**src/rtl/rr_tenure_arbiter.sv**
```systemverilog
// Round-robin arbiter, registered one-hot grant, tenure capped at MAX_HOLD cycles, one idle gap between owners.
// Latency: request seen at edge k is granted from edge k; no backpressure, non-owner requests simply wait.
module rr_tenure_arbiter #(
   parameter int  N        = 3,
   parameter int  MAX_HOLD = 8,
   localparam int OW       = $clog2(N),
   localparam int CW       = $clog2(MAX_HOLD + 1)
) (
   input  logic          clk,
   input  logic          rst,
   input  logic [N-1:0]  r,
   output logic [N-1:0]  g,
   output logic          busy,
   output logic [OW-1:0] owner,
   output logic          expired
);

   typedef enum logic {IDLE, GRANT} state_t;

   state_t        state_q, state_d;
   logic [N-1:0]  g_q, g_d;
   logic [OW-1:0] owner_q, owner_d;
   logic [OW-1:0] ptr_q, ptr_d;
   logic [CW-1:0] cnt_q, cnt_d;
   logic          exp_q, exp_d;
   logic          win_vld;
   logic [OW-1:0] win_idx;
   logic [OW-1:0] owner_inc;

   // First set request at or above ptr, wrapping around to index 0.
   always_comb begin : search
      int            j;
      logic [OW-1:0] idx;
      win_vld = 1'b0;
      win_idx = '0;
      j       = 0;
      idx     = '0;
      for (int k = 0; k < N; k++) begin
         j = int'(ptr_q) + k;
         if (j >= N) j = j - N;
         idx = OW'(j);
         if (!win_vld && r[idx]) begin
            win_vld = 1'b1;
            win_idx = idx;
         end
      end
   end

   assign owner_inc = (owner_q == OW'(N - 1)) ? '0 : owner_q + OW'(1);

   always_comb begin
      state_d = state_q;
      g_d     = g_q;
      owner_d = owner_q;
      ptr_d   = ptr_q;
      cnt_d   = cnt_q;
      exp_d   = 1'b0;
      case (state_q)
         IDLE: begin
            g_d = '0;
            if (win_vld) begin
               state_d          = GRANT;
               g_d[win_idx]     = 1'b1;
               owner_d          = win_idx;
               cnt_d            = CW'(1);
            end
         end
         GRANT: begin
            // Release is tested first so it wins over a simultaneous expiry.
            if (!r[owner_q]) begin
               state_d = IDLE;
               g_d     = '0;
               ptr_d   = owner_inc;
               cnt_d   = '0;
            end else if (cnt_q == CW'(MAX_HOLD)) begin
               state_d = IDLE;
               g_d     = '0;
               ptr_d   = owner_inc;
               cnt_d   = '0;
               exp_d   = 1'b1;
            end else begin
               cnt_d = cnt_q + CW'(1);
            end
         end
         default: state_d = IDLE;
      endcase
   end

   always_ff @(posedge clk or posedge rst) begin
      if (rst) begin
         state_q <= IDLE;
         g_q     <= '0;
         owner_q <= '0;
         ptr_q   <= '0;
         cnt_q   <= '0;
         exp_q   <= 1'b0;
      end else begin
         state_q <= state_d;
         g_q     <= g_d;
         owner_q <= owner_d;
         ptr_q   <= ptr_d;
         cnt_q   <= cnt_d;
         exp_q   <= exp_d;
      end
   end

   assign g       = g_q;
   assign busy    = |g_q;
   assign owner   = owner_q;
   assign expired = exp_q;

endmodule

```
**config.mk**
```make
export PLATFORM = asap7
export DESIGN_NAME = rr_tenure_arbiter
export DESIGN_NICKNAME = d
export VERILOG_FILES = /design/src/rtl/rr_tenure_arbiter.sv
export SDC_FILE = /design/constraint.sdc
export NUM_CORES = 1
export LEC_CHECK = 0
export BUFFER_PORTS_ARGS = -buffer_cell BUFx2_ASAP7_75t_R
export CAP_MARGIN = 25
export CORE_UTILIZATION = 56
export CORNER = BC
export CTS_CLUSTER_DIAMETER = 30
export DETAILED_ROUTE_END_ITERATION = 7
export GPL_TIMING_DRIVEN = 0
export PLACE_DENSITY = 0.88
export SKIP_CTS_REPAIR_TIMING = 1
export SYNTH_ARGS = -nofsm -noshare
export SYNTH_HDL_FRONTEND = slang
export SYNTH_SLANG_ARGS = --single-unit
```
**constraint.sdc**
```tcl
# times in ps, capacitances in fF
create_clock -name clk -period 200 [get_ports clk]
set_input_delay 30 -clock clk [delete_from_list [all_inputs] [get_ports clk]]
set_output_delay 30 -clock clk [all_outputs]
set_load 3 [all_outputs]
```
== Yosys cells after proc, flatten, opt, wreduce, memory -nomap -nowiden ==
Index checks and enable logic that the tools add are counted.
Storage, ports and cells
  register bits after elaboration: 13
  input bits: 5
  output and inout bits: 7
  logic and storage cells: 73
Operators by class
  $add $sub $neg: 7
  $lt $le $gt $ge: 9
  equality and inequality tests: 5
  mux-type cells: 37
  bitwise gates (word level): 1
  reduce and logical (&&, ||, !) cells: 8
Operators with widths (count)
  $mux W2: 9
  $lt A2 B3 Y1 const B: 5
  $mux W1: 14
  $mux W4: 3
  $mux W3: 3
  $bmux W1 S2: 4
  $pmux W4 S2: 1
  $ge A3 B2 Y1 const B: 2
  $pmux W3 S2: 1
  $sub A2 B2 Y2 const B: 3
  $add A4 B1 Y4 const B: 1
  $eq A4 B4 Y1 const B: 1
  $reduce_and A2 Y1: 2
  $add A2 B1 Y3 const B: 1
  $add A2 B2 Y3 const B: 1
  $logic_and A1 B1 Y1: 3
  $ne A3 B2 Y1 const B: 1
  $reduce_or A3 Y1: 1
  $add A2 B1 Y2 const B: 1
  $demux W1 S2: 1
  $eq A2 B2 Y1 const B: 1
  $ge A2 B1 Y1 const B: 1
  $ge A2 B2 Y1 const B: 1
  $logic_not A1 Y1: 2
  other kinds (4): 4

== Logic depth before layout (Yosys ltp) ==
Gate-level depths: netlist (run 1).
  depth after elaboration: 17
  gate-level depth with buffers: 4
  gate-level depth less buffers: 4

== Least setup slack after synthesis (run 1) ==
OpenSTA, ideal clock, no wires.
  kind: reg2reg
  start point: register cnt_q[0]
  end point: register cnt_q[3]
  setup time: 5.2 ps
  arrival: 148.7 ps
  required time: 194.8 ps
  path slack: 46.1 ps
  cell stages (with the launch flop): 5
  path buffers: 0
  period minus slack after synthesis: 153.9 ps
  cell sequence: DFFASRHQNx1 > OR3x1 > OA211x2 > AO32x1 > AO21x2
Between the ends
  word-level cells in the longest chain between the ends: 4
  elaborated cells between the ends (all ways): 5
  those cells by class: add/sub (1); eq/ne (1); mux (3)
Ends and longest elaborated chain
  start, declared: RTL line 24  | logic [CW-1:0] cnt_q, cnt_d;
  start signal, assigned: RTL line 102  | cnt_q <= cnt_d;
  $add A4 B1 Y4 or $eq A4 B4 Y1 (tied branches): RTL line 82, 75
  $mux W4 *: RTL line 75  | end else if (cnt_q == CW'(MAX_HOLD)) begin
  $mux W4 *: RTL line 70  | if (!r[owner_q]) begin
  $pmux W4 S2 *: RTL line 58  | case (state_q)
Mark *: on every way between the ends. The rest lies on a longest branch, timed or not.
A chain may end at the register's enable or synchronous reset.

== Final worst setup path (run 1) ==
Ends and elaborated chain as after synthesis.

==> Flow_metrics.wiki, run 1 <==
{| class="wikitable"
! Metric !! Value
|-
| Nature of the critical path startpoint || flop
|-
| Leading cell types by count after synthesis || INVx1_ASAP7_75t_R (15), DFFASRHQNx1_ASAP7_75t_R (13), AND2x2_ASAP7_75t_R (5), AO21x1_ASAP7_75t_R (5), NOR2x1_ASAP7_75t_R (5)
|-
| Portion of synthesized cell area occupied by the leading cell type || 43.90%
|-
| Worst endpoint data arrival time || 191 ps
|-
| Signed area change from the synthesized netlist to the final layout || 22.72%
|-
| Yosys warning total || 1
|-
| Iteration-0 DRC Markers || 14
|-
| Cell with the most instances after synthesis || INVx1_ASAP7_75t_R
|-
| Chip height || 6.477 µm
|-
| NumNets Final || 115
|-
| Io pins || 12
|-
| Max Fanout on Critical Path || 7
|-
| Number of endpoints with negative hold slack in the final report || 0
|-
| Clock insertion delay at the later pin of the skew report || 30 ps
|-
| Layout Cell Area excl Fill || 13.78 µm²
|-
| # Max-Cap Violations || 0
|-
| Remaining design rule violation count || 0
|-
| Initial core utilization || 58.69%
|-
| VDD IR-drop max || 0.01064 V
|-
| Final setup fails || 0
|-
| Clock buffers created by TritonCTS || 3
|-
| Critical Path Start || cnt_q[0]
|-
| Predominant post-synthesis flop cell || DFFASRHQNx1_ASAP7_75t_R
|-
| Clk slew on worst S/H paths || 17 ps
|-
| M4 layer wire length in the routed design || about 17 µm
|-
| Pin count of the biggest net entering global routing || 14
|-
| Average routed wire per standard cell || 1.291 µm
|-
| Clock root buffer || BUFx2_ASAP7_75t_R
|-
| Total negative slack for setup checks || 0 ps
|-
| GP Congestion || 0.4810
|-
| Fraction of final layout cells with drive strength greater than 1 || 33.03%
|-
| Detailed-routing iteration count for the pre-antenna-repair pass || 3
|-
| Wire length reported by the detailed router || approximately 180 µm
|-
| Vias in the first global route || 761
|-
| Area of the die || 41.95 µm²
|-
| Tightest Hold Check Type || in2async
|-
| Run status || finished clean
|-
| Remaining global-route overflow || 0
|-
| Final HPWL DP || 147.3 µm
|-
| Via density per instance || 5.809
|-
| Num rows || 16
|-
| Req. time, crit path || 228 ps
|-
| Wire length of the first global-routing pass || ~320 µm
|-
| Flops & latches, synth || 13
|-
| Combined area of all synthesized cells || 11.23 µm²
|-
| Dominant cells by area after synthesis || DFFASRHQNx1_ASAP7_75t_R (44%), INVx1_ASAP7_75t_R (5.8%), AO32x1_ASAP7_75t_R (4.2%)
|-
| RSZ-0062 raised after global routing || no
|-
| Post-synthesis cell count || 82
|-
| Diodes inserted || 0
|-
| CORE AREA || 19.13 µm²
|-
| Reg-to-reg startpoint || cnt_q[0]
|-
| Fin. max-slew vios || 0
|-
| Routed length on M2 || roughly 63 µm
|-
| Cell type contributing the most total cell area after synthesis || DFFASRHQNx1_ASAP7_75t_R
|-
| Headroom to the max-slew limit || ~76%
|-
| Total placed instance area || 13.49 µm²
|-
| X dimension of the die || 6.477 µm
|-
| Period utilisation layout || 81.21%
|-
| Power density of the placed cells || roughly 35000 nW/µm²
|-
| Port Buffer Count || 11
|-
| Sum of internal, switching and leakage power || 0.0004777 W
|-
| Post-Place Worst Slack || around 40 ps
|-
| Maximum clock frequency || 6157 MHz
|-
| Total track usage || 5.788%
|-
| Maximum count of clock buffers along a single path || 2
|-
| Cell depth of the worst flop-to-flop path || 4
|-
| Async set or reset register ratio after synthesis || 100.0%
|-
| DR vias || slightly above 800
|-
| Proportion of synthesized chip area in sequential cells || 43.90%
|-
| Clock sinks || 13
|-
| Residual antenna-violating net count after detailed routing || 0
|-
| Total leakage power || 5.978 nW
|-
| Actual slew at the worst max-slew pin || ~76 ps
|-
| Detailed-routed wire length on M3 || 93 µm
|-
| Avg Cell Area, Syn || 0.1369 µm²
|-
| Category of the most critical setup path || reg2reg
|-
| Post-route worst setup slack || 37.59 ps
|-
| CTS H-tree lvls || 1
|-
| TritonCTS clock tree || built
|-
| Post-layout minimum cycle time || between 150 and 200 ps
|-
| Yosys cell types || 28
|-
| Post-Route Skew || 1.675 ps
|-
| Worst Setup End Kind || flop
|}
-- per-stage QoR --
stage                     utilization (%)  std cells  hold slack [ps]
after global routing                72.03        141            15.05
final                               72.03        141            14.08
after CTS                           72.03        141            14.76
after floorplan                         -         94            32.55
after global placement              70.50        137            42.41
after detailed placement            70.50        137            42.85
-- worst max-delay path, stage by stage, from the launching register on --
cell	delay (ps)
DFFASRHQNx1_ASAP7_75t_R	60
OR3x1_ASAP7_75t_R	31
OA211x2_ASAP7_75t_R	27
AO32x1_ASAP7_75t_R	23
AO21x2_ASAP7_75t_R	18
-- state kept, by name, indices dropped and copies added, names as in the netlist --
name	count
g	3
expired	1
cnt_q	4
ptr_q	2
state_q	1
owner	2
-- cell usage in the layout (no fill, tap or decap), types with 2 or more instances in the layout --
master / count
INVx1_ASAP7_75t_R: 15
AO32x1_ASAP7_75t_R: 4
NOR2x1_ASAP7_75t_R: 5
AO21x1_ASAP7_75t_R: 5
OAI21x1_ASAP7_75t_R: 2
AND2x2_ASAP7_75t_R: 5
OR3x1_ASAP7_75t_R: 3
INVx2_ASAP7_75t_R: 2
BUFx2_ASAP7_75t_R: 16
NAND2x1_ASAP7_75t_R: 4
AO33x2_ASAP7_75t_R: 2
OA211x2_ASAP7_75t_R: 3
DFFASRHQNx1_ASAP7_75t_R: 13
AND3x1_ASAP7_75t_R: 3
TIEHIx1_ASAP7_75t_R: 13
AOI21x1_ASAP7_75t_R: 2
-- layer usage --
metal  part of all wire (%)  vias to the layer above  GRT usage (%)
M7                        0                        -              0
M6                        0                        0              0
M5                      3.8                        0          2.152
M4                      9.3                        9          2.000
M3                       51                       44          11.94
M2                       35                      439          12.24
M1                        -                      327              -
-- logic make-up (layout without fill, tap and decap cells) --
family                 count (synthesis)  after routing  share of synthesized area (%)
and+or+nand+nor                       25             25                          20.65
buffers and inverters                 18             33                          7.532
DFF                                   13             13                          43.90
AOI/OAI and AO/OA                     25             25                          27.53
other                                  1             13                         0.3896
-- power by group --
| part | total (W) | internal (W) | switching, W |
|---|---|---|---|
| Sequential | 0.000174 | 0.000132 | 0.0000415 |
| Combinational | 0.000246 | 0.000114 | 0.000133 |
| Clock | 0.0000576 | 0.0000266 | 0.0000310 |
| Total | 0.000478 | 0.000272 | 0.000205 |
-- cell type report --
class,instances,area [µm²]
fill,93,5.351
multi-input combinational,50,5.409
sequential,13,4.928
buffer,1,0.07290
clock buffer,4,0.2916
inverter,17,0.7727
timing repair buffer,11,0.8019
tie,13,0.5686
tap,32,0.9331
-- worst paths after layout --
check / slack [ps] / end
worst min register to register: 43 / ptr_q[1]
worst max-delay path: 38 / cnt_q[3]
worst max register to register: 38 / cnt_q[3]
min in group clk: 22 / g[2]
worst min-delay path: 14 / expired
max in group asynchronous: 172 / g[0]
Power figures use the tool's default switching activity.
==> run 2, diff against run 1 <==
--- a/config.mk
+++ b/config.mk
@@ -7,12 +7,12 @@
 export LEC_CHECK = 0
 export BUFFER_PORTS_ARGS = -buffer_cell BUFx2_ASAP7_75t_R
 export CAP_MARGIN = 25
-export CORE_UTILIZATION = 56
+export CORE_UTILIZATION = 50
 export CORNER = BC
 export CTS_CLUSTER_DIAMETER = 30
 export DETAILED_ROUTE_END_ITERATION = 7
 export GPL_TIMING_DRIVEN = 0
-export PLACE_DENSITY = 0.88
+export PLACE_DENSITY = 0.84
 export SKIP_CTS_REPAIR_TIMING = 1
 export SYNTH_ARGS = -nofsm -noshare
 export SYNTH_HDL_FRONTEND = slang
==> constraint.sdc (replaced) <==
# times in ps, capacitances in fF
create_clock -name clk -period 140 [get_ports clk]
set_input_delay 21 -clock clk [delete_from_list [all_inputs] [get_ports clk]]
set_output_delay 21 -clock clk [all_outputs]
set_load 3 [all_outputs]
==> run 2 against run 1 <==
The flow now finishes with violations (setup timing). Sequential power rose by 42%. Wire length is 16% higher. Global-route usage is 0.28 points higher. Critical endpoint unchanged. Largest power group unchanged.
==> Flow_metrics.wiki, run 2 (synthesis results as in run 1) <==
{| class="wikitable"
! Metric !! Value
|-
| Slowest library cell on the worst path || DFFASRHQNx1_ASAP7_75t_R
|-
| Placed cells || 139 (+1.5%)
|-
| X dimension of the die || 6.738 µm (+4.0%)
|-
| # Max-Cap Violations || 0 (unchanged)
|-
| Headroom to the max-slew limit || 74.62% (-1.6 points)
|-
| Post-layout minimum cycle time || 159.2 ps (-3.214 ps)
|-
| Area of the die || 45.40 µm² (+8.2%)
|-
| Remaining global-route overflow || 0 (unchanged)
|-
| Layout Cell Area excl Fill || 14.19 µm² (+3.0%)
|-
| Average routed wire per standard cell || 1.445 µm (+12%)
|-
| Residual antenna-violating net count after detailed routing || 0 (unchanged)
|-
| Number of endpoints with negative hold slack in the final report || 0 (unchanged)
|-
| Clk slew on worst S/H paths || 18 ps (about the same)
|-
| Run status || finished, violations left
|-
| Max Fanout on Critical Path || 6 (-1)
|-
| Post-route worst setup slack || -19.20 ps (-56.79 ps)
|-
| Maximum clock frequency || 6281 MHz (+2.0%)
|-
| Io pins || 12 (unchanged)
|-
| Crit path cell chain || OR3x1 > OA211x2 > AO32x1 > AO21x2
|-
| Clock insertion delay at the later pin of the skew report || 31 ps (about the same)
|-
| Nature of the critical path startpoint || flop
|-
| DR vias || 836 (+2.1%)
|-
| RSZ-0062 raised after global routing || yes
|-
| GP Congestion || 0.5211 (+8.3%)
|-
| Violated checks || setup timing
|-
| Req. time, crit path || 169 ps (-60 ps)
|-
| Diodes inserted || 0 (unchanged)
|-
| Via density per instance || 5.726 (-1.4%)
|-
| Biggest register || cnt_q
|-
| Most frequent cells in the layout || INVx1_ASAP7_75t_R (15), BUFx2_ASAP7_75t_R (14), DFFASRHQNx1_ASAP7_75t_R (13), TIEHIx1_ASAP7_75t_R (13)
|-
| Reg-to-reg startpoint || cnt_q[0]
|-
| Remaining design rule violation count || 0 (unchanged)
|-
| Number of standard cells in the layout, taps in and fillers out || 146 (+3.5%)
|-
| Actual slew at the worst max-slew pin || 81.21 ps (+5.118 ps)
|-
| Clock buffers created by TritonCTS || 3 (unchanged)
|-
| CORE AREA || 21.56 µm² (+13%)
|-
| Power density of the placed cells || 51060 nW/µm² (+47%)
|-
| Signed area change from the synthesized netlist to the final layout || 26.36%
|-
| Fraction of final layout cells with drive strength greater than 1 || 34.82% (+1.8 points)
|-
| Number of flip-flops under the largest register name || 4 (unchanged)
|-
| Initial core utilization || 52.06% (-6.6 points)
|-
| Endpoint of the worst-slack reg-to-reg timing path || cnt_q[3]
|-
| Final HPWL DP || 161.4 µm (+9.6%)
|-
| Total leakage power || 6.369 nW (+6.5%)
|-
| Maximum count of clock buffers along a single path || 2 (unchanged)
|-
| Final setup fails || 10 (+10)
|-
| Worst endpoint data arrival time || 188 ps (-3 ps)
|-
| Cell depth of the worst flop-to-flop path || 4 (unchanged)
|-
| Fin. max-slew vios || 0 (unchanged)
|-
| NumNets Final || 118 (+2.6%)
|-
| Worst hold slack || 6.158 ps (-7.921 ps)
|-
| Clock root buffer || BUFx2_ASAP7_75t_R
|-
| Detailed-routing iteration count for the pre-antenna-repair pass || 3 (unchanged)
|-
| Clock sinks || 13 (unchanged)
|-
| Worst Setup End Kind || flop
|-
| Iteration-0 DRC Markers || 48 (+34)
|-
| Most frequent standard cell in the layout excluding fill and tap cells || INVx1_ASAP7_75t_R
|-
| Period utilisation layout || 113.7% (+33 points)
|-
| Tightest Hold Check Type || in2async
|-
| Pin count of the biggest net entering global routing || 14 (unchanged)
|-
| Vias in the first global route || 809 (+6.3%)
|-
| Delay of the slowest critical-path stage || 58 ps (-2 ps)
|-
| Fill count || 120 (+29%)
|-
| Port Buffer Count || 11 (unchanged)
|-
| Category of the most critical setup path || reg2reg
|-
| Total track usage || 6.069% (+0.28 points)
|-
| Setup slack of the most critical reg-to-reg path || -19 ps (-57 ps)
|-
| CTS H-tree lvls || 1 (unchanged)
|-
| Total placed instance area || 13.60 µm² (+0.86%)
|-
| Chip height || 6.738 µm (+4.0%)
|-
| Num rows || 17 (+1)
|-
| VDD IR-drop max || 0.01543 V (+45%)
|-
| Wire length reported by the detailed router || 211 µm (+16%)
|-
| Wire length of the first global-routing pass || 338 µm (+7.3%)
|-
| Post-Route Skew || 2.000 ps (+0.3253 ps)
|-
| TritonCTS clock tree || built
|}
==> run 2: cell count changes in the layout (fill, tap and decap cells not counted), sizes merged <==
cell / previous run / this run
BUF: 16 / 19
==> run 2: how the worst max path moves through the flow <==
stage | from | to | slack (ps) | cells after the start
after floorplan | cnt_q[0] | cnt_q[3] | -14 | 4
after global placement | cnt_q[0] | cnt_q[3] | -19 | 4
after detailed placement | cnt_q[0] | cnt_q[3] | -20 | 4
after CTS | cnt_q[0] | cnt_q[3] | -21 | 4
after global routing | cnt_q[0] | cnt_q[3] | -21 | 4
final | cnt_q[0] | cnt_q[3] | -19 | 4
==> run 2: critical path, delay by kind of cell (launching register included) <==
family	cells	cell delay, ps
compound gates	3	69
flops	1	58
simple gates	1	30
==> run 2: where the power goes <==
part	internal (W)	total [W]	switching [W]
sequential	0.000189	0.000247	0.0000581
clock	0.0000380	0.0000837	0.0000457
combinational	0.000189	0.000394	0.000204
==> run 2: stage by stage <==
step / setup TNS, ps / setup WS, ps / total power (W) / util [%]
3_3_place_gp: -96.79 / -18.89 / 0.0006068 / 63.08
4_1_cts: -137.8 / -21.46 / 0.0006984 / 64.44
2_1_floorplan: -42.71 / -13.89 / 0.0005427 / -
5_1_grt: -162.6 / -21.43 / 0.0007484 / 65.79
6_report: -130.7 / -19.20 / 0.0007243 / 65.79
3_5_place_dp: -107.4 / -19.53 / 0.0006152 / 63.08
==> run 2: layer usage <==
metal	global-route usage (%)	wire [µm]	part of all wire, %
M2	11.68	72	34
M3	13.11	110	52
M4	1.555	18	8.5
M5	3.184	10	4.7
M6	0	0	0
M7	0	0	0
==> run 2: cell type report <==
class	instances	area (µm²)	area share, %
tie	13	0.5686	4.008
inverter	17	0.7727	5.447
multi-input combinational	50	5.468	38.54
sequential	13	4.928	34.74
tap	34	0.9914	6.989
buffer	1	0.07290	0.5139
clock buffer	4	0.2916	2.056
timing repair buffer	14	1.094	7.708
==> run 3, diff against run 2 <==
--- a/config.mk
+++ b/config.mk
@@ -5,12 +5,13 @@
 export SDC_FILE = /design/constraint.sdc
 export NUM_CORES = 1
 export LEC_CHECK = 0
-export BUFFER_PORTS_ARGS = -buffer_cell BUFx2_ASAP7_75t_R
+export BUFFER_PORTS_ARGS = -buffer_cell BUFx3_ASAP7_75t_R
 export CAP_MARGIN = 25
 export CORE_UTILIZATION = 50
 export CORNER = BC
 export CTS_CLUSTER_DIAMETER = 30
 export DETAILED_ROUTE_END_ITERATION = 7
+export GPL_ROUTABILITY_DRIVEN = 0
 export GPL_TIMING_DRIVEN = 0
 export PLACE_DENSITY = 0.84
 export SKIP_CTS_REPAIR_TIMING = 1
==> run 3 against run 2 <==
The flow still finishes with violations (setup timing). Combinational power up 1%. Non-clock buffer count unchanged. Total power up 0.50%. Via count up 3.9%. Sequential share of layout area down 0.32 points. Register-to-register slack about the same. Maximum frequency up 0.44%. Sequential cell count unchanged. Critical endpoint unchanged. Highest routed layer unchanged.
==> Flow_metrics.wiki, run 3 (synthesis results as in run 1) <==
{| class="wikitable"
! Metric !! Value
|-
| Part of the total power dissipated in the clock network || 11.5% (about the same)
|-
| X dimension of the die || 6.738 µm (unchanged)
|-
| NumNets Final || 118 (unchanged)
|-
| Clock sinks || 13 (unchanged)
|-
| Wire length reported by the detailed router || 198 µm (-6.2%)
|-
| Placed cells || 139 (unchanged)
|-
| Net switching power || 0.0003042 W (-1.2%)
|-
| Clock insertion delay at the later pin of the skew report || 31 ps (about the same)
|-
| Area of the die || 45.40 µm² (unchanged)
|-
| Post-Place Worst Slack || -19.36 ps (+0.1707 ps)
|-
| Cell family with the largest share of critical-path delay || compound AO/OA/AOI/OAI gates
|-
| Violated checks || setup timing
|-
| Headroom to the max-slew limit || 75.14% (+0.52 points)
|-
| Number of endpoints with negative hold slack in the final report || 0 (unchanged)
|-
| Final setup fails || 10 (unchanged)
|-
| Remaining design rule violation count || 0 (unchanged)
|-
| Clock root buffer || BUFx2_ASAP7_75t_R
|-
| Total track usage || 5.768% (-0.30 points)
|-
| Wire length of the first global-routing pass || 321 µm (-5.0%)
|-
| Number of standard cells in the layout, taps in and fillers out || 146 (unchanged)
|-
| Detailed-routing iteration count for the pre-antenna-repair pass || 2 (-1)
|-
| Via density per instance || 5.952 (+3.9%)
|-
| Final HPWL DP || 150.9 µm (-6.5%)
|-
| Crit path cell chain || OR3x1 > OA211x2 > AO32x1 > AO21x2
|-
| Worst Path Buf+Inv || 0 (unchanged)
|-
| Residual antenna-violating net count after detailed routing || 0 (unchanged)
|-
| TritonCTS clock tree || built
|-
| Clk slew on worst S/H paths || 17 ps (about the same)
|-
| Signed area change from the synthesized netlist to the final layout || 27.53%
|-
| Most frequent standard cell in the layout excluding fill and tap cells || INVx1_ASAP7_75t_R
|-
| Maximum count of clock buffers along a single path || 2 (unchanged)
|-
| # Max-Cap Violations || 0 (unchanged)
|-
| Post-Route Skew || 1.915 ps (-0.08533 ps)
|-
| Period utilisation layout || 113.2% (-0.50 points)
|-
| RSZ-0062 raised after global routing || yes
|-
| Worst endpoint data arrival time || 187 ps (about the same)
|-
| Most frequent cells in the layout || INVx1_ASAP7_75t_R (15), BUFx3_ASAP7_75t_R (14), DFFASRHQNx1_ASAP7_75t_R (13), TIEHIx1_ASAP7_75t_R (13)
|-
| Routed length on M2 || 67 µm (-6.9%)
|-
| Initial core utilization || 52.06% (unchanged)
|-
| VDD IR-drop max || 0.01543 V (about the same)
|-
| Req. time, crit path || 169 ps (about the same)
|-
| Post-route worst setup slack || -18.50 ps (+0.7013 ps)
|-
| Biggest register || cnt_q
|-
| Tightest Hold Check Type || in2async
|-
| Flop pwr share || 33.7% (-0.4 points)
|-
| CORE AREA || 21.56 µm² (unchanged)
|-
| Vias in the first global route || 785 (-3.0%)
|-
| Diodes inserted || 0 (unchanged)
|-
| Chip height || 6.738 µm (unchanged)
|-
| Internal power || 0.0004237 W (+1.8%)
|-
| Slowest library cell on the worst path || DFFASRHQNx1_ASAP7_75t_R
|-
| Clock buffers created by TritonCTS || 3 (unchanged)
|-
| Pin count of the biggest net entering global routing || 14 (unchanged)
|-
| M4 layer wire length in the routed design || 21 µm (+17%)
|-
| Nature of the critical path startpoint || flop
|-
| Iteration-0 DRC Markers || 7 (-85%)
|-
| Maximum clock frequency || 6309 MHz (+0.44%)
|-
| Fraction of final layout cells with drive strength greater than 1 || 34.82% (unchanged)
|-
| Io pins || 12 (unchanged)
|-
| Average routed wire per standard cell || 1.356 µm (-6.2%)
|-
| Worst Setup End Kind || flop
|-
| Run status || finished, violations left
|-
| Net switching fraction of the power || 41.79% (-0.72 points)
|-
| Fill count || 124 (+3.3%)
|-
| Number of flip-flops under the largest register name || 4 (unchanged)
|-
| DR vias || 869 (+3.9%)
|-
| Category of the most critical setup path || reg2reg
|-
| Detailed-routed wire length on M3 || 97 µm (-12%)
|-
| Actual slew at the worst max-slew pin || 79.56 ps (-1.656 ps)
|-
| Delay of the slowest critical-path stage || 57 ps (about the same)
|-
| Post-layout minimum cycle time || 158.5 ps (-0.7013 ps)
|-
| CTS H-tree lvls || 1 (unchanged)
|-
| Num rows || 17 (unchanged)
|-
| Fin. max-slew vios || 0 (unchanged)
|-
| Combinational share of power || 54.8% (+0.5 points)
|-
| Power density of the placed cells || 50840 nW/µm² (-0.42%)
|-
| Port Buffer Count || 11 (unchanged)
|-
| Total leakage power || 6.590 nW (+3.5%)
|-
| Max Fanout on Critical Path || 6 (unchanged)
|-
| Remaining global-route overflow || 0 (unchanged)
|}
## run 3: layer usage
layer	track usage, %	up-vias	share of wire, %
M7	0	-	0
M6	0	0	0
M5	3.781	0	5.6
M4	1.555	13	11
M3	11.36	62	49
M2	11.71	461	34
M1	-	333	-
## run 3: through the flow
stage / hold WS (ps) / power (W) / util, % / instance area [µm²] / setup TNS [ps]
4_1_cts: 4.967 / 0.0007080 / 65.18 / 14.06 / -129.1
5_1_grt: 5.580 / 0.0007553 / 66.40 / 14.32 / -152.1
3_5_place_dp: 39.46 / 0.0006254 / 63.83 / 13.76 / -99.85
2_1_floorplan: 23.55 / 0.0005427 / - / 11.81 / -42.71
6_report: 4.690 / 0.0007279 / 66.40 / 14.32 / -116.4
3_3_place_gp: 38.82 / 0.0006206 / 63.83 / 13.76 / -94.69
## run 3: layout make-up
cell class              instances  area [µm²]  share of cell area (%)
well taps                      34      0.9914                   6.925
tie cells                      13      0.5686                   3.971
repair buffers                 14       1.225                   8.554
inverters                      17      0.7727                   5.397
flip-flops and latches         13       4.928                   34.42
multi-input cells              50       5.468                   38.19
clock buffers                   4      0.2916                   2.037
plain buffers                   1     0.07290                  0.5092
## run 3: worst register-to-register path, stage by stage, from the launching register on
cell                     delay (ps)
DFFASRHQNx1_ASAP7_75t_R          57
OR3x1_ASAP7_75t_R                31
OA211x2_ASAP7_75t_R              27
AO32x1_ASAP7_75t_R               23
AO21x2_ASAP7_75t_R               18
## run 3: power by group through the flow
| stage | Sequential [W] | Clock [W] | Combinational [W] |
|---|---|---|---|
| after global placement | 0.000250 | 0 | 0.000370 |
| final | 0.000245 | 0.0000839 | 0.000399 |
| after CTS | 0.000248 | 0.0000849 | 0.000375 |
| after detailed placement | 0.000252 | 0 | 0.000374 |
| after global routing | 0.000249 | 0.0000886 | 0.000418 |
| after floorplan | 0.000244 | 0 | 0.000299 |
## run 3: path summary, 6_finish.rpt
kind | startpoint | end | slack [ps] | cells past startpoint
max in group asynchronous | rst | cnt_q[2] | 121 | 2
min in group clk | r[2] | g[2] | 9 | 2
hold reg to reg | ptr_q[1] | ptr_q[1] | 44 | 1
hold / removal | rst | g[1] | 5 | 2
setup / recovery | cnt_q[0] | cnt_q[3] | -18 | 4
setup reg to reg | cnt_q[0] | cnt_q[3] | -18 | 4
